$ cat src/rtl/sseg_scan_ctrl_pkg.sv
// -----------------------------------------------------------------------------
// sseg_pkg -- shared types and constants for the seven-segment scan controller.
//
// Contents:
//   scan_state_t : scan FSM state (OFF, BLANK, DRIVE)
//   digit_idx_t  : 2-bit index of the digit currently being scanned
//   SSEG_BLANK   : segment pattern with every segment off (active-low)
// -----------------------------------------------------------------------------
package sseg_pkg;

    typedef enum logic [1:0] {
        OFF   = 2'd0,
        BLANK = 2'd1,
        DRIVE = 2'd2
    } scan_state_t;

    typedef logic [1:0] digit_idx_t;

    localparam logic [6:0] SSEG_BLANK = 7'h7F;

endpackage

$ cat src/rtl/sseg_scan_ctrl_if.sv
// -----------------------------------------------------------------------------
// sseg_scan_ctrl_if -- bundle of the control/data inputs and display outputs of
// the seven-segment scan controller.
//
// Signals:
//   enable      : 1 = scan display, 0 = display dark
//   load        : single-cycle strobe capturing data/dp_in
//   data[15:0]  : four hex digits, [3:0] = digit 0 (rightmost)
//   dp_in[3:0]  : decimal points, 1 = lit, bit i = digit i
//   seg[6:0]    : segments gfedcba, active-low
//   dp          : decimal point, active-low
//   an[3:0]     : anodes, active-low one-hot
//   frame_start : one-cycle pulse at the start of the digit-0 slot
//   pending     : a loaded value is waiting for the next frame boundary
//
// Modports:
//   master : the data path driving the controller
//   slave  : the controller itself
// -----------------------------------------------------------------------------
interface sseg_scan_ctrl_if;

    logic        enable;
    logic        load;
    logic [15:0] data;
    logic [3:0]  dp_in;
    logic [6:0]  seg;
    logic        dp;
    logic [3:0]  an;
    logic        frame_start;
    logic        pending;

    modport master (
        output enable, load, data, dp_in,
        input  seg, dp, an, frame_start, pending
    );

    modport slave (
        input  enable, load, data, dp_in,
        output seg, dp, an, frame_start, pending
    );

endinterface

$ cat src/rtl/sseg_scan_ctrl_hex_dec.sv
// -----------------------------------------------------------------------------
// sseg_hex_dec -- combinational hex digit to seven-segment decoder.
//
// Ports:
//   hex_i[3:0] : hex digit
//   seg_o[6:0] : segments gfedcba, active-low (0 = segment lit)
// -----------------------------------------------------------------------------
module sseg_hex_dec (
    input  logic [3:0] hex_i,
    output logic [6:0] seg_o
);

    always_comb begin
        seg_o = 7'h7F;
        case (hex_i)
            4'h0: seg_o = 7'h40;
            4'h1: seg_o = 7'h79;
            4'h2: seg_o = 7'h24;
            4'h3: seg_o = 7'h30;
            4'h4: seg_o = 7'h19;
            4'h5: seg_o = 7'h12;
            4'h6: seg_o = 7'h02;
            4'h7: seg_o = 7'h78;
            4'h8: seg_o = 7'h00;
            4'h9: seg_o = 7'h18;
            4'hA: seg_o = 7'h08;
            4'hB: seg_o = 7'h03;
            4'hC: seg_o = 7'h46;
            4'hD: seg_o = 7'h21;
            4'hE: seg_o = 7'h06;
            4'hF: seg_o = 7'h0E;
            default: seg_o = 7'h7F;
        endcase
    end

endmodule

$ cat src/rtl/sseg_scan_ctrl.sv
// -----------------------------------------------------------------------------
// sseg_scan_ctrl -- time-multiplexed controller for a 4-digit, common-anode,
// active-low seven-segment display.
//
// A loaded 16-bit value is shown one hex digit at a time. Every digit slot is
// REFRESH_DIV cycles long: BLANK_CYCLES cycles with all anodes off (ghosting
// suppression) followed by the driven portion. New values are staged in a
// pending register and promoted to the display register at the frame boundary
// (first BLANK cycle of digit 0) so a frame never shows a mix of two values.
//
// Parameters:
//   REFRESH_DIV  : clock cycles per digit slot (>= 4)
//   BLANK_CYCLES : blanked cycles at the start of each slot (1 .. REFRESH_DIV-1)
//
// Ports:
//   clk   : system clock
//   reset : synchronous, active-high reset
//   bus   : sseg_scan_ctrl_if.slave (enable, load, data, dp_in in;
//           seg, dp, an, frame_start, pending out)
//
// Build option:
//   SSEG_LZ_BLANK_EN : when defined, digits above the most significant nonzero
//                      digit show all segments off (anode still driven);
//                      digit 0 always shows its value.
// -----------------------------------------------------------------------------
module sseg_scan_ctrl
    import sseg_pkg::*;
#(
    parameter int REFRESH_DIV  = 100000,
    parameter int BLANK_CYCLES = 2
) (
    input  logic             clk,
    input  logic             reset,
    sseg_scan_ctrl_if.slave  bus
);

    localparam int             PW         = (REFRESH_DIV > 1) ? $clog2(REFRESH_DIV) : 1;
    localparam logic [PW-1:0]  PRE_LAST   = PW'(REFRESH_DIV - 1);
    localparam logic [PW-1:0]  BLANK_LAST = PW'(BLANK_CYCLES - 1);

    scan_state_t   state_q, state_d;
    logic [PW-1:0] presc_q, presc_d;
    digit_idx_t    idx_q, idx_d;

    logic [15:0]   disp_data_q;
    logic [3:0]    disp_dp_q;
    logic [15:0]   pend_data_q;
    logic [3:0]    pend_dp_q;
    logic          pending_q;

    logic [6:0]    seg_q;
    logic          dp_q;
    logic [3:0]    an_q;
    logic          fs_q;

    logic          at_boundary;
    logic [3:0]    cur_digit;
    logic [6:0]    dec_seg;
    logic [6:0]    digit_seg;

    // The frame boundary is the cycle in which frame_start is high: the
    // first BLANK cycle of digit 0. Updating the display at the end of this
    // cycle still lands before any anode of the frame is driven.
    assign at_boundary = (state_q == BLANK) && (presc_q == '0) && (idx_q == '0);

    assign cur_digit = disp_data_q[{idx_q, 2'b00} +: 4];

    sseg_hex_dec u_dec (
        .hex_i (cur_digit),
        .seg_o (dec_seg)
    );

`ifdef SSEG_LZ_BLANK_EN
    // lz_blank[i]: digit i and every digit above it are zero.
    logic [3:0] lz_blank;

    always_comb begin
        lz_blank    = 4'b0000;
        lz_blank[3] = (disp_data_q[15:12] == 4'h0);
        lz_blank[2] = lz_blank[3] && (disp_data_q[11:8] == 4'h0);
        lz_blank[1] = lz_blank[2] && (disp_data_q[7:4] == 4'h0);
    end

    assign digit_seg = lz_blank[idx_q] ? SSEG_BLANK : dec_seg;
`else
    assign digit_seg = dec_seg;
`endif

    always_comb begin
        state_d = state_q;
        presc_d = presc_q;
        idx_d   = idx_q;
        if (!bus.enable) begin
            state_d = OFF;
            presc_d = '0;
            idx_d   = '0;
        end else begin
            case (state_q)
                OFF: begin
                    state_d = BLANK;
                    presc_d = '0;
                    idx_d   = '0;
                end
                BLANK: begin
                    presc_d = presc_q + 1'b1;
                    if (presc_q == BLANK_LAST) begin
                        state_d = DRIVE;
                    end
                end
                DRIVE: begin
                    if (presc_q == PRE_LAST) begin
                        state_d = BLANK;
                        presc_d = '0;
                        idx_d   = idx_q + 2'd1;
                    end else begin
                        presc_d = presc_q + 1'b1;
                    end
                end
                default: begin
                    state_d = OFF;
                    presc_d = '0;
                    idx_d   = '0;
                end
            endcase
        end
    end

    always_ff @(posedge clk) begin
        if (reset) begin
            state_q     <= OFF;
            presc_q     <= '0;
            idx_q       <= '0;
            disp_data_q <= '0;
            disp_dp_q   <= '0;
            pend_data_q <= '0;
            pend_dp_q   <= '0;
            pending_q   <= 1'b0;
            seg_q       <= SSEG_BLANK;
            dp_q        <= 1'b1;
            an_q        <= 4'hF;
            fs_q        <= 1'b0;
        end else begin
            state_q <= state_d;
            presc_q <= presc_d;
            idx_q   <= idx_d;
            fs_q    <= (state_d == BLANK) && (presc_d == '0) && (idx_d == '0);

            // A load while OFF also drops any stale pending value so it can
            // not overwrite this newer data at the next boundary.
            if (bus.load && ((state_q == OFF) || at_boundary)) begin
                disp_data_q <= bus.data;
                disp_dp_q   <= bus.dp_in;
                pending_q   <= 1'b0;
            end else if (at_boundary && pending_q) begin
                disp_data_q <= pend_data_q;
                disp_dp_q   <= pend_dp_q;
                pending_q   <= 1'b0;
            end else if (bus.load) begin
                pend_data_q <= bus.data;
                pend_dp_q   <= bus.dp_in;
                pending_q   <= 1'b1;
            end

            // Display pins follow the current state one cycle late, except
            // that dropping enable darkens them on the very next edge.
            if ((state_d == OFF) || (state_q != DRIVE)) begin
                an_q  <= 4'hF;
                seg_q <= SSEG_BLANK;
                dp_q  <= 1'b1;
            end else begin
                an_q  <= ~(4'b0001 << idx_q);
                seg_q <= digit_seg;
                dp_q  <= ~disp_dp_q[idx_q];
            end
        end
    end

    assign bus.seg         = seg_q;
    assign bus.dp          = dp_q;
    assign bus.an          = an_q;
    assign bus.frame_start = fs_q;
    assign bus.pending     = pending_q;

endmodule
$ cat src/flat_wrapper.sv
// flat-port wrapper written by rule: the top's interface ports become plain ports
module sseg_scan_ctrl_flat import sseg_pkg::*;
#(
    parameter int REFRESH_DIV  = 100000,
    parameter int BLANK_CYCLES = 2
)
  (clk, reset, bus_enable, bus_load, bus_data, bus_dp_in, bus_seg, bus_dp, bus_an, bus_frame_start, bus_pending);
  sseg_scan_ctrl_if bus_i ();
  input  logic clk;
  input  logic reset;
  input wire logic [$bits(bus_i.enable)-1:0] bus_enable;
  input wire logic [$bits(bus_i.load)-1:0] bus_load;
  input wire logic [$bits(bus_i.data)-1:0] bus_data;
  input wire logic [$bits(bus_i.dp_in)-1:0] bus_dp_in;
  output wire logic [$bits(bus_i.seg)-1:0] bus_seg;
  output wire logic [$bits(bus_i.dp)-1:0] bus_dp;
  output wire logic [$bits(bus_i.an)-1:0] bus_an;
  output wire logic [$bits(bus_i.frame_start)-1:0] bus_frame_start;
  output wire logic [$bits(bus_i.pending)-1:0] bus_pending;
  assign bus_i.enable = bus_enable;
  assign bus_i.load = bus_load;
  assign bus_i.data = bus_data;
  assign bus_i.dp_in = bus_dp_in;
  assign bus_seg = bus_i.seg;
  assign bus_dp = bus_i.dp;
  assign bus_an = bus_i.an;
  assign bus_frame_start = bus_i.frame_start;
  assign bus_pending = bus_i.pending;
  sseg_scan_ctrl #(.REFRESH_DIV(REFRESH_DIV), .BLANK_CYCLES(BLANK_CYCLES)) u_core (.clk(clk), .reset(reset), .bus(bus_i));
endmodule
$ cat config.mk
export PLATFORM = ihp-sg13g2
export DESIGN_NAME = sseg_scan_ctrl_flat
export DESIGN_NICKNAME = d
export VERILOG_FILES = /design/src/rtl/sseg_scan_ctrl_pkg.sv /design/src/rtl/sseg_scan_ctrl_if.sv /design/src/rtl/sseg_scan_ctrl_hex_dec.sv /design/src/rtl/sseg_scan_ctrl.sv /design/src/flat_wrapper.sv
export SDC_FILE = /design/constraint.sdc
export NUM_CORES = 1
export LEC_CHECK = 0
export BUFFER_PORTS_ARGS = -buffer_cell sg13g2_buf_2
export CELL_PAD_IN_SITES_DETAIL_PLACEMENT = 1
export CELL_PAD_IN_SITES_GLOBAL_PLACEMENT = 1
export CORE_MARGIN = 25
export CORE_UTILIZATION = 25
export CTS_BUF_LIST = sg13g2_buf_4
export DETAILED_ROUTE_END_ITERATION = 12
export PLACE_DENSITY_LB_ADDON = 0.1
export SYNTH_ARGS = -nofsm -noshare
export SYNTH_HDL_FRONTEND = slang
export SYNTH_SLANG_ARGS = --single-unit
$ cat constraint.sdc
create_clock -name clk -period 1.4 [get_ports clk]
set_input_delay 0 -clock clk [delete_from_list [all_inputs] [get_ports clk]]
set_output_delay 0 -clock clk [all_outputs]
set_load 0.1 [all_outputs]
$ cat ihp-sg13g2_excerpts/config.mk
# Some lines of ihp-sg13g2/config.mk
# A value set with ?= is a default, which the design's own settings replace.
export DONT_USE_CELLS += \
sg13g2_lgcp_1 \
sg13g2_sighold \
sg13g2_slgcp_1 \
sg13g2_dfrbp_2
export IO_PLACER_V ?= Metal2
export IO_PLACER_H ?= Metal3
export MIN_ROUTING_LAYER    ?= Metal2
export MAX_ROUTING_LAYER    ?= Metal5
$ cat ihp-sg13g2_excerpts/tech.lef
# Some lines of ihp-sg13g2/lef/sg13g2_tech.lef
LAYER Metal2
  TYPE ROUTING ;
  DIRECTION VERTICAL ;
  PITCH 0.48 ;
  WIDTH 0.20 ;
END Metal2
LAYER Metal3
  TYPE ROUTING ;
  DIRECTION HORIZONTAL ;
  PITCH 0.42 ;
  WIDTH 0.20 ;
END Metal3
LAYER Metal4
  TYPE ROUTING ;
  DIRECTION VERTICAL ;
  PITCH 0.48 ;
  WIDTH 0.20 ;
END Metal4
LAYER Metal5
  TYPE ROUTING ;
  DIRECTION HORIZONTAL ;
  PITCH 0.42 ;
  WIDTH 0.20 ;
END Metal5
# Some lines of ihp-sg13g2/lef/sg13g2_stdcell.lef
SITE CoreSite
  CLASS CORE ;
  SIZE 0.48 BY 3.78 ;
END CoreSite
$ cat ihp-sg13g2_excerpts/setRC.tcl
# Some lines of ihp-sg13g2/setRC.tcl
# kohm/um and pF/um, for estimates until the routed wires are extracted.
set_layer_rc -layer Metal2 -resistance 2.53519E-03 -capacitance 1.69121E-04
set_layer_rc -layer Metal3 -resistance 1.54329E-03 -capacitance 1.82832E-04
set_layer_rc -layer Metal4 -resistance 6.31424E-04 -capacitance 1.66454E-04
set_layer_rc -layer Metal5 -resistance 6.84051E-04 -capacitance 8.57431E-05
set_wire_rc -signal -resistance 2.07259E-03 -capacitance 1.73072E-04
set_wire_rc -clock -resistance 2.48603E-03 -capacitance 1.44812E-04
$ cat ihp-sg13g2_excerpts/cells.lib
/* Parts of the Liberty data used for synthesis and timing (excerpt, values as in the source). It
   holds, for a selection of cell families, the type with the most total area after synthesis of run
   1. Some cells of the worst setup path after layout of run 1 are included. Some of that path's
   arcs have their delay table, with only the index points near the path's slews and loads. Of an
   arc's conditions, only those that set its delay on the path are kept. Everything else is left
   out. */
/* ihp-sg13g2/lib/sg13g2_stdcell_typ_1p20V_25C.lib */
library (sg13g2_stdcell_typ_1p20V_25C) {
  delay_model : table_lookup;
  capacitive_load_unit (1,pf);
  leakage_power_unit : "1pW";
  time_unit : "1ns";
  voltage_unit : "1V";
  input_threshold_pct_fall : 50;
  input_threshold_pct_rise : 50;
  nom_temperature : 25;
  nom_voltage : 1.2;
  output_threshold_pct_fall : 50;
  output_threshold_pct_rise : 50;
  slew_lower_threshold_pct_fall : 20;
  slew_lower_threshold_pct_rise : 20;
  slew_upper_threshold_pct_fall : 80;
  slew_upper_threshold_pct_rise : 80;
  operating_conditions (sg13g2_stdcell_typ_1p20V_25C) {
    process : 1;
    temperature : 25;
    voltage : 1.2;
  }
  lu_table_template (TIMING_DELAY_7x7ds1) {
    variable_1 : input_net_transition;
    variable_2 : total_output_net_capacitance;
  }
  cell (sg13g2_buf_8) {
    area : 23.5872;
    pin (X) {
      direction : "output";
      function : "A";
      timing () {
        related_pin : "A";
        timing_sense : positive_unate;
        timing_type : combinational;
        cell_rise (TIMING_DELAY_7x7ds1) {
          index_1 ("0.0186, 0.0966");
          index_2 ("0.001, 0.1872");
          values ( \
            "0.0558704, 0.128711", \
            "0.0936785, 0.167695" \
          );
        }
      }
    }
    pin (A) {
      direction : "input";
      capacitance : 0.00856578;
    }
  }
  cell (sg13g2_dfrbpq_1) {
    area : 48.9888;
    cell_leakage_power : 510.516;
    pin (Q) {
      direction : "output";
      function : "IQ";
    }
    pin (CLK) {
      direction : "input";
      capacitance : 0.00276968;
    }
    pin (D) {
      direction : "input";
      capacitance : 0.00141962;
    }
    pin (RESET_B) {
      direction : "input";
      capacitance : 0.00508666;
    }
    ff (IQ,IQN) {
      clear : "RESET_B'";
      clocked_on : "CLK";
      next_state : "D";
    }
  }
  cell (sg13g2_dfrbpq_2) {
    area : 50.8032;
    pin (Q) {
      direction : "output";
      function : "IQ";
      timing () {
        related_pin : "CLK";
        timing_sense : non_unate;
        timing_type : rising_edge;
        cell_fall (TIMING_DELAY_7x7ds1) {
          index_1 ("0.0186, 0.0966, 0.174");
          index_2 ("0.001, 0.0468");
          values ( \
            "0.166796, 0.229169", \
            "0.204373, 0.266674", \
            "0.229688, 0.291984" \
          );
        }
      }
    }
    pin (CLK) {
      direction : "input";
      capacitance : 0.00277906;
    }
    pin (D) {
      direction : "input";
      capacitance : 0.00142328;
    }
    pin (RESET_B) {
      direction : "input";
      capacitance : 0.00513072;
    }
    ff (IQ,IQN) {
      clear : "RESET_B'";
      clocked_on : "CLK";
      next_state : "D";
    }
  }
  cell (sg13g2_mux2_1) {
    area : 18.144;
    cell_leakage_power : 246.339;
    pin (X) {
      direction : "output";
      function : "(!S*A0)+(S*A1)";
      timing () {
        related_pin : "S";
        timing_sense : negative_unate;
        timing_type : combinational;
        when : "(A0 * !A1)";
        cell_fall (TIMING_DELAY_7x7ds1) {
          index_1 ("0.0186, 0.0966, 0.174");
          index_2 ("0.001, 0.0234");
          values ( \
            "0.138607, 0.204684", \
            "0.171992, 0.237997", \
            "0.193266, 0.259153" \
          );
        }
      }
    }
    pin (A0) {
      direction : "input";
      capacitance : 0.00278055;
    }
    pin (A1) {
      direction : "input";
      capacitance : 0.00288461;
    }
    pin (S) {
      direction : "input";
      capacitance : 0.00505031;
    }
  }
  cell (sg13g2_nand3_1) {
    area : 9.072;
    pin (Y) {
      direction : "output";
      function : "!(A*B*C)";
      timing () {
        related_pin : "B";
        timing_sense : negative_unate;
        timing_type : combinational;
        cell_fall (TIMING_DELAY_7x7ds1) {
          index_1 ("0.0186, 0.0966");
          index_2 ("0.001, 0.0234, 0.039");
          values ( \
            "0.0533148, 0.188643, 0.281644", \
            "0.0793009, 0.223065, 0.316535" \
          );
        }
      }
    }
    pin (A) {
      direction : "input";
      capacitance : 0.00287977;
    }
    pin (B) {
      direction : "input";
      capacitance : 0.00300949;
    }
    pin (C) {
      direction : "input";
      capacitance : 0.00297917;
    }
  }
  cell (sg13g2_nor2_1) {
    area : 7.2576;
    cell_leakage_power : 82.9235;
    pin (Y) {
      direction : "output";
      function : "!(A+B)";
      timing () {
        related_pin : "B";
        timing_sense : negative_unate;
        timing_type : combinational;
        cell_rise (TIMING_DELAY_7x7ds1) {
          index_1 ("0.0186, 0.0966");
          index_2 ("0.001, 0.0234, 0.039");
          values ( \
            "0.0354437, 0.167884, 0.257977", \
            "0.0583183, 0.203188, 0.293381" \
          );
        }
      }
    }
    pin (A) {
      direction : "input";
      capacitance : 0.00304068;
    }
    pin (B) {
      direction : "input";
      capacitance : 0.00291906;
    }
  }
  cell (sg13g2_nor3_2) {
    area : 16.3296;
    pin (Y) {
      direction : "output";
      function : "!(A+B+C)";
      timing () {
        related_pin : "A";
        timing_sense : negative_unate;
        timing_type : combinational;
        cell_rise (TIMING_DELAY_7x7ds1) {
          index_1 ("0.0186, 0.0966, 0.174");
          index_2 ("0.001, 0.0468, 0.078");
          values ( \
            "0.0698204, 0.274513, 0.411829", \
            "0.0948904, 0.301871, 0.439684", \
            "0.109775, 0.323608, 0.461461" \
          );
        }
      }
    }
    pin (A) {
      direction : "input";
      capacitance : 0.00575969;
    }
    pin (B) {
      direction : "input";
      capacitance : 0.0057518;
    }
    pin (C) {
      direction : "input";
      capacitance : 0.00557185;
    }
  }
}
# Cells and area after synthesis of run 1, for the excerpt's cell types
# cell_type n total_area_um2
set synth_cells_by_type {}
lappend synth_cells_by_type {dfrbpq_1 75 3674.2}
lappend synth_cells_by_type {mux2_1 43 780.2}
lappend synth_cells_by_type {nor2_1 71 515.3}
lappend synth_cells_by_type {nand3_1 15 136.1}
lappend synth_cells_by_type {buf_8 3 70.8}
lappend synth_cells_by_type {nor3_2 2 32.7}
lappend synth_cells_by_type {{types not in the excerpt (28)} 196 2057.5}
lappend synth_cells_by_type {{all cells} 405 7266.6}

# Slew, load and delay along the final worst setup path of run 1
# Loads are pin plus wire capacitance. Wire resistance can move a delay away from a plain table lookup.
dict set report layout_launch {
  kind {flip-flop to flip-flop}
  launch_clk_at_ns 0.2872
}
# cell_type arc edge_in_out input_wire_delay_ns in_slew_ns fanout load_pF cell_delay_ns
set layout_path_arcs {}
lappend layout_path_arcs {dfrbpq_2 CLK->Q rise->fall 0.0000 0.0431 2 0.0097 0.1904}
lappend layout_path_arcs {nor3_2 A->Y fall->rise 0.0001 0.0287 2 0.0173 0.1457}
lappend layout_path_arcs {buf_2 A->X rise->rise 0.0004 0.1399 4 0.0224 0.1405}
lappend layout_path_arcs {nand3_1 B->Y rise->fall 0.0003 0.0586 2 0.0149 0.1531}
lappend layout_path_arcs {nor3_2 B->Y fall->rise 0.0003 0.1474 3 0.0191 0.1843}
lappend layout_path_arcs {buf_2 A->X rise->rise 0.0003 0.1579 1 0.0116 0.1293}
lappend layout_path_arcs {buf_8 A->X rise->rise 0.0002 0.0398 8 0.0589 0.0877}
lappend layout_path_arcs {mux2_1 S->X rise->fall 0.0029 0.0421 1 0.0038 0.1569}
lappend layout_path_arcs {nor2_1 B->Y fall->rise 0.0000 0.0374 1 0.0059 0.0707}
lappend layout_path_arcs {nor3_1 C->Y rise->fall 0.0001 0.0677 1 0.0019 0.0413}
dict set report layout_capture {
  t_arrival_ns 1.5916
  t_required_ns 1.5739
  slack_ns -0.0177
}

==> reports/qor.csv, run 1 <==
metric,value,unit
p_leak,1164,nW
cp_slowest_cell,dfrbpq_2,
die_w,220.5,µm
wl_metal3,7015,µm
ir_worst_vdd,4413,µV
clockRootBuffer,buf_4,
die_h,220.5,µm
track_usage,4.430,%
h-tree-depth,4,
synth_top_area_share,50.56,%
cts_tree,built,
routed.top_layer,Metal4,
violations,"max-fanout violations, negative setup slack",
cp-start-kind,register,
finalHoldViolations,0,
finalSetupViolCount,7,
clockBufferDepth,2,
relSlewSlack,90.58,%
arrival,1590,ps
n_antenna_cell,0,
ys_types,34,
clk_latency,300,ps
grt_max_degree,17,
rows,44,
path_buf_inv,3,
hpwl,12040,µm
path_cells,nor3_2 -> buf_2 -> nand3_1 -> nor3_2 -> buf_2 -> buf_8 -> mux2_1 -> nor2_1 -> nor3_1,
drv_fanout,1,
taps,0,
worstSetupPathType,reg -> reg,
vias_per_cell,5.337,
synth_ff_type,dfrbpq_1,
slowest_delay,190,ps
routed_wl,15370,µm
place.gp.congestion,0.4877,
yosysSeqAreaShare,50.56,%
ant_nets,0,
fin_ws,-17.70,ps
fin_util,33.44,%
drc_errors,0,
first_pass_iters,4,
antenna_found_initial,0,
synth_area_leaders,"dfrbpq_1 (51%), mux2_1 (11%), nor2_1 (7.1%)",
layout.nets,633,
rsz0062_at_grt,true,
syn-cell-area,7267,µm²
yosysWarnings,1,
cts.clk_slew.worst_paths,40,ps
dr_total_vias,3266,
start_util,25.71,%
fin_worst_skew,12.23,ps
overflow,0,
netlist_instances,405,
avgRoutedWirePerCell,25.11,µm
yosysTopAreaCell,dfrbpq_1,
powerDensity,455.5,nW/µm²
crit_family,simple AND/OR/NAND/NOR gates,
wl_metal2,8176,µm
final.setup.tns,-49.59,ps
numPortBuffers,37,
grt_pass1_vias,3698,
syn_area_per_cell,17.94,µm²
tightestPinTransition,236.3,ps
hp-class,in -> reg,
drive_gt1_share,19.77,%
slew_viol_final,0,
crit_fanout,8,
status,finished with violations,
drt_iter0_markers,119,
grt_pass1_wl,24180,µm
clock.fmax,705.4,MHz
metal4WireLength,175,µm
die_area,48620,µm²
cts_buffers,17,
finalCritPeriodShare,101.3,%
coreArea,28260,µm²
ioPinCount,38,
end_kind,register,
place_ws,-65.79,ps
cp_data_required_time,1570,ps
synth_seq_cells,75,
cap_violations,0,
clkSinkCount,75,
area_delta_synth_final,30.04,%
fin_crit,1418,ps
==> worst paths after layout <==
kind	cells past startpoint	endpoint	slack, ps	from
worst min register to register	2	u_core.bus.pending	360	u_core.bus.pending
worst max-delay path	9	u_core.disp_data_q[7]	-20	u_core.presc_q[12]
worst min-delay path	4	u_core.disp_data_q[15]	270	bus_data[15]
worst max register to register	9	u_core.disp_data_q[7]	-20	u_core.presc_q[12]
==> sequential cells by signal (all words and copies together) (netlist names), 2 cells and up <==
| name | cells |
|---|---|
| u_core.presc_q | 17 |
| u_core.pend_dp_q | 4 |
| u_core.state_q | 2 |
| u_core.pend_data_q | 16 |
| u_core.bus.seg | 7 |
| u_core.disp_data_q | 16 |
| u_core.bus.an | 4 |
| u_core.disp_dp_q | 4 |
| u_core.idx_q | 2 |
==> kinds of logic after synthesis <==
kind of cell    after synthesis  synth area share [%]
mux                          48                 13.36
xor+xnor                     20                 3.995
buf+inv                      35                 4.420
compound gates               26                 3.545
flops                        75                 50.56
simple gates                200                 24.02
other cells                   1               0.09988
==> power breakdown <==
part	switching [mW]	internal [mW]
clock network	0.512	0.453
registers	0.0262	2.92
logic	0.186	0.205
total	0.724	3.58
==> area by class of cell <==
cell class | instances | area [µm²]
inverters | 5 | 27.22
clock inverters | 5 | 27.22
multi-input cells | 294 | 3398
repair buffers | 141 | 1524
fillers | 2057 | 18810
clock buffers | 17 | 246.8
flip-flops and latches | 75 | 3681
tie cells | 75 | 544.3
==> placed cells by master (no fill, tap or decap), types with 17 or more instances in the layout <==
cell	instances
tiehi	75
dfrbpq_1	71
nor2_1	57
buf_1	54
buf_2	50
mux2_1	43
dlygate4sd3_1	23
nor3_1	22
nor2b_1	21
buf_4	20
nand2_1	17
==> Yosys cell counts, types with 7 or more instances <==
master,count
a21oi_1,7
buf_1,15
buf_2,11
dfrbpq_1,75
mux2_1,43
nand2_1,18
nand2b_1,7
nand3_1,15
nor2_1,71
nor2b_1,26
nor3_1,30
o21ai_1,13
xnor2_1,9
xor2_1,11
==> stage by stage <==
step | hold slack (ps) | power, mW | instances | cell area [µm²]
after floorplan | 123.0 | 3.192 | 479 | 7804
after global placement | 202.1 | 3.298 | 562 | 8490
after detailed placement | 201.6 | 3.304 | 562 | 8490
after CTS | 249.8 | 4.330 | 612 | 9237
after global routing | 220.7 | 4.483 | 612 | 9449
final | 267.8 | 4.305 | 612 | 9449
==> worst min-delay path: stages <==
cell	delay, ps
dlygate4sd3_1	360
buf_2	80
nor2_2	60
nor3_2	30
==> timing repair <==
item,CTS,global route
setup buffers,5,0
endpoints found under the setup margin,40,50
pin swaps,9,13
resized for setup,10,44
hold buffers,23,0
endpoints found under the hold margin,44,0
==> layer usage <==
metal / up-vias / GRT usage [%]
Metal4: 0 / 0
Metal3: 22 / 7.402
Metal2: 1470 / 10.64
Metal5: - / 0
Metal1: 1774 / -
Power figures use the tool's default switching activity.
==> run 2, diff against run 1 <==
ABC_AREA = 1   (was unset)
==> run 2 against run 1 <==
The run still ends with max-fanout violations, negative setup slack unresolved. Wire length up 9.8%. Non-clock buffer count up 79. Power up 2.1%. Synthesized cell count up 15%. Clock-buffer cell count unchanged. Setup slack worse by 45 ps. Largest cell class unchanged. Clock skew down 0.95 ps. Global-route usage up 0.63 points. Clock power up 2%.
==> reports/qor.csv, run 2 <==
metric,value,unit,change
status,finished with violations,,unchanged
violations,"max-fanout violations, negative setup slack",,unchanged
routed_wl,16870,µm,was 15370 µm
pwr-share-seq,67.5,%,was 68.5%
cp-start-kind,register,,unchanged
n_antenna_cell,0,,unchanged
finalHoldViolations,0,,unchanged
die_h,215.9,µm,was 220.5 µm
synth_top_area_share,53.42,%,was 50.56%
rsz0062_at_grt,true,,unchanged
place.gp.congestion,0.4740,,was 0.4877
combPwrFrac,10.2,%,was 9.1%
clockBufferDepth,2,,unchanged
overflow,0,,unchanged
synth_area_leaders,"dfrbpq_1 (53%), a21oi_1 (9.0%), nand2_1 (8.4%)",,"was dfrbpq_1 (51%), mux2_1 (11%), nor2_1 (7.1%)"
synth_most_common_cell,nand2_1,,was dfrbpq_1
fin_crit,1463,ps,was 1418 ps
cts.clk_slew.worst_paths,50,ps,was 40 ps
synth_seq_cells,75,,unchanged
dr_total_vias,3851,,was 3266
slew_viol_final,0,,unchanged
cp_slowest_cell,dfrbpq_2,,unchanged
drt_iter0_markers,211,,was 119
cp_data_required_time,1590,ps,was 1570 ps
fin_ws,-63.17,ps,was -17.70 ps
fin_util,38.78,%,was 33.44%
drc_errors,0,,unchanged
largest_reg_flops,17,,unchanged
clockPowerShare,22.4,%,about the same
taps,0,,unchanged
first_pass_iters,4,,unchanged
layout.nets,781,,was 633
arrival,1650,ps,was 1590 ps
use_metal2,12.79,%,was 10.64%
metal3_usage,7.786,%,was 7.402%
track_usage,5.064,%,was 4.430%
use_metal4,0.2497,%,was 0%
synth_ff_type,dfrbpq_1,,unchanged
ys_top_cells_by_count,"nand2_1 (80), dfrbpq_1 (75), a21oi_1 (68)",,"was dfrbpq_1 (75), nor2_1 (71), mux2_1 (43)"
rows,43,,was 44
crit_fanout,4,,was 8
final_cell_mix,"buf_1 (106), tiehi (75), dfrbpq_1 (68)",,"was tiehi (75), dfrbpq_1 (71), nor2_1 (57)"
die_area,46600,µm²,was 48620 µm²
grt_max_degree,17,,unchanged
die_w,215.9,µm,was 220.5 µm
coreArea,26840,µm²,was 28260 µm²
crit_top_cell,nand3_1,,
netlist_instances,466,,was 405
place_ws,-335.4,ps,was -65.79 ps
yosysTopAreaCell,dfrbpq_1,,unchanged
vias_per_cell,5.067,,was 5.337
path_cells,nand2_2 -> nor3_2 -> nand4_1 -> buf_4 -> nor3_2 -> nand3_1 -> nor2b_2 -> nand3_1 -> nand3_1 -> nand2_2 -> nor2_2 -> nor2b_1,,was nor3_2 -> buf_2 -> nand3_1 -> nor3_2 -> buf_2 -> buf_8 -> mux2_1 -> nor2_1 -> nor3_1
start_util,25.63,%,was 25.71%
drive_gt1_share,24.47,%,was 19.77%
p_leak,1021,nW,was 1164 nW
worstSetupPathType,reg -> reg,,unchanged
tightestPinTransition,223.5,ps,was 236.3 ps
slowest_delay,200,ps,was 190 ps
powerDensity,422.4,nW/µm²,was 455.5 nW/µm²
ioPinCount,38,,unchanged
grt_busiest_layer,Metal2,,unchanged
power,4.396,mW,was 4.305 mW
swShare,17.81,%,was 16.83%
power.internal,3.612,mW,was 3.579 mW
clkSinkCount,75,,unchanged
relSlewSlack,91.09,%,was 90.58%
avgRoutedWirePerCell,22.19,µm,was 25.11 µm
syn_area_per_cell,14.76,µm²,was 17.94 µm²
numPortBuffers,37,,unchanged
finalSetupViolCount,13,,was 7
clk_latency,310,ps,was 300 ps
clock.fmax,683.4,MHz,was 705.4 MHz
hold_ws,260.6,ps,was 267.8 ps
fin_worst_skew,11.27,ps,was 12.23 ps
antenna_found_initial,0,,unchanged
syn-cell-area,6878,µm²,was 7267 µm²
hpwl,12860,µm,was 12040 µm
top_regs,"u_core.presc_q x17, u_core.disp_data_q x16, u_core.pend_data_q x16",,unchanged
yosysWarnings,1,,unchanged
h-tree-depth,4,,unchanged
grt_pass1_wl,26410,µm,was 24180 µm
hp-class,in -> reg,,unchanged
ir_worst_vdd,5820,µV,was 4413 µV
cts_tree,built,,unchanged
cts_buffers,17,,unchanged
clockRootBuffer,buf_4,,unchanged
p_switching,783.2,µW,was 724.4 µW
ant_nets,0,,unchanged
end_kind,register,,unchanged
final_common_cell,buf_1,,was tiehi
cap_violations,0,,unchanged
ys_types,27,,was 34
area_delta_synth_final,51.33,%,was 30.04%
grt_pass1_vias,4187,,was 3698
drv_fanout,1,,unchanged
finalCritPeriodShare,104.5,%,was 101.3%
regMostFlops,u_core.presc_q,,unchanged
yosysSeqAreaShare,53.42,%,was 50.56%
==> run 2: kinds of logic (layout without fill, tap and decap cells) <==
kind of cell / after synthesis / in the layout / share of synthesized area, %
simple gates: 187 / 187 / 22.50
compound gates: 123 / 123 / 16.46
flops: 75 / 75 / 53.42
other cells: 1 / 75 / 0.1055
xor+xnor: 4 / 4 / 0.8441
buf+inv: 76 / 296 / 6.674
==> run 2: area by class of cell <==
type                       count  area, µm²
clock buffer                  17      246.8
clock inverter                 5      27.22
fill                        1950      16430
inverter                      54      324.8
multi-input combinational    314       2976
sequential                    75       3687
tie                           75      544.3
timing repair buffer         220       2604
==> run 2: repair_timing <==
action,in CTS,in global routing
pin swaps,23,28
resized for setup,74,61
setup buffers,19,19
gates cloned,0,0
setup endpoints to repair,59,62
endpoints found under the hold margin,48,0
hold buffers,23,0
==> run 2: worst paths after layout <==
path	startpoint	end	slack (ps)	depth (start not counted)
max	u_core.presc_q[1]	u_core.bus.frame_start	-60	12
min	reset	u_core.presc_q[14]	260	3
max reg2reg	u_core.presc_q[1]	u_core.bus.frame_start	-60	12
min reg2reg	u_core.pend_data_q[11]	u_core.pend_data_q[11]	290	2
==> run 2: worst max-delay path: cells and delay by family, from the launching register on <==
kind / cells / cell delay [ps]
buf+inv: 1 / 120
flops: 1 / 200
simple gates: 11 / 1040
==> run 2: routing by layer <==
layer / part of all wire [%] / wire length [µm] / up-vias
Metal1: - / - / 2110
Metal2: 56 / 9420 / 1696
Metal3: 42 / 7063 / 45
Metal4: 2.3 / 383 / 0
Metal5: 0 / 0 / -
==> run 2: per-stage QoR <==
| stage | std cells | instance area [µm²] | setup TNS, ps |
|---|---|---|---|
| after floorplan | 540 | 7415 | 0 |
| after global placement | 678 | 8669 | -8532 |
| after detailed placement | 680 | 8684 | -9003 |
| after CTS | 742 | 9957 | -1165 |
| after global routing | 760 | 10410 | -5506 |
| final | 760 | 10410 | -184.0 |
==> run 2: power by group through the flow <==
stage	Sequential [mW]	Combinational, mW	Clock, mW
2_1_floorplan	3.00	0.164	0
3_3_place_gp	3.00	0.297	0
3_5_place_dp	3.00	0.303	0
4_1_cts	2.96	0.412	1.03
5_1_grt	2.97	0.497	1.13
6_report	2.97	0.448	0.983
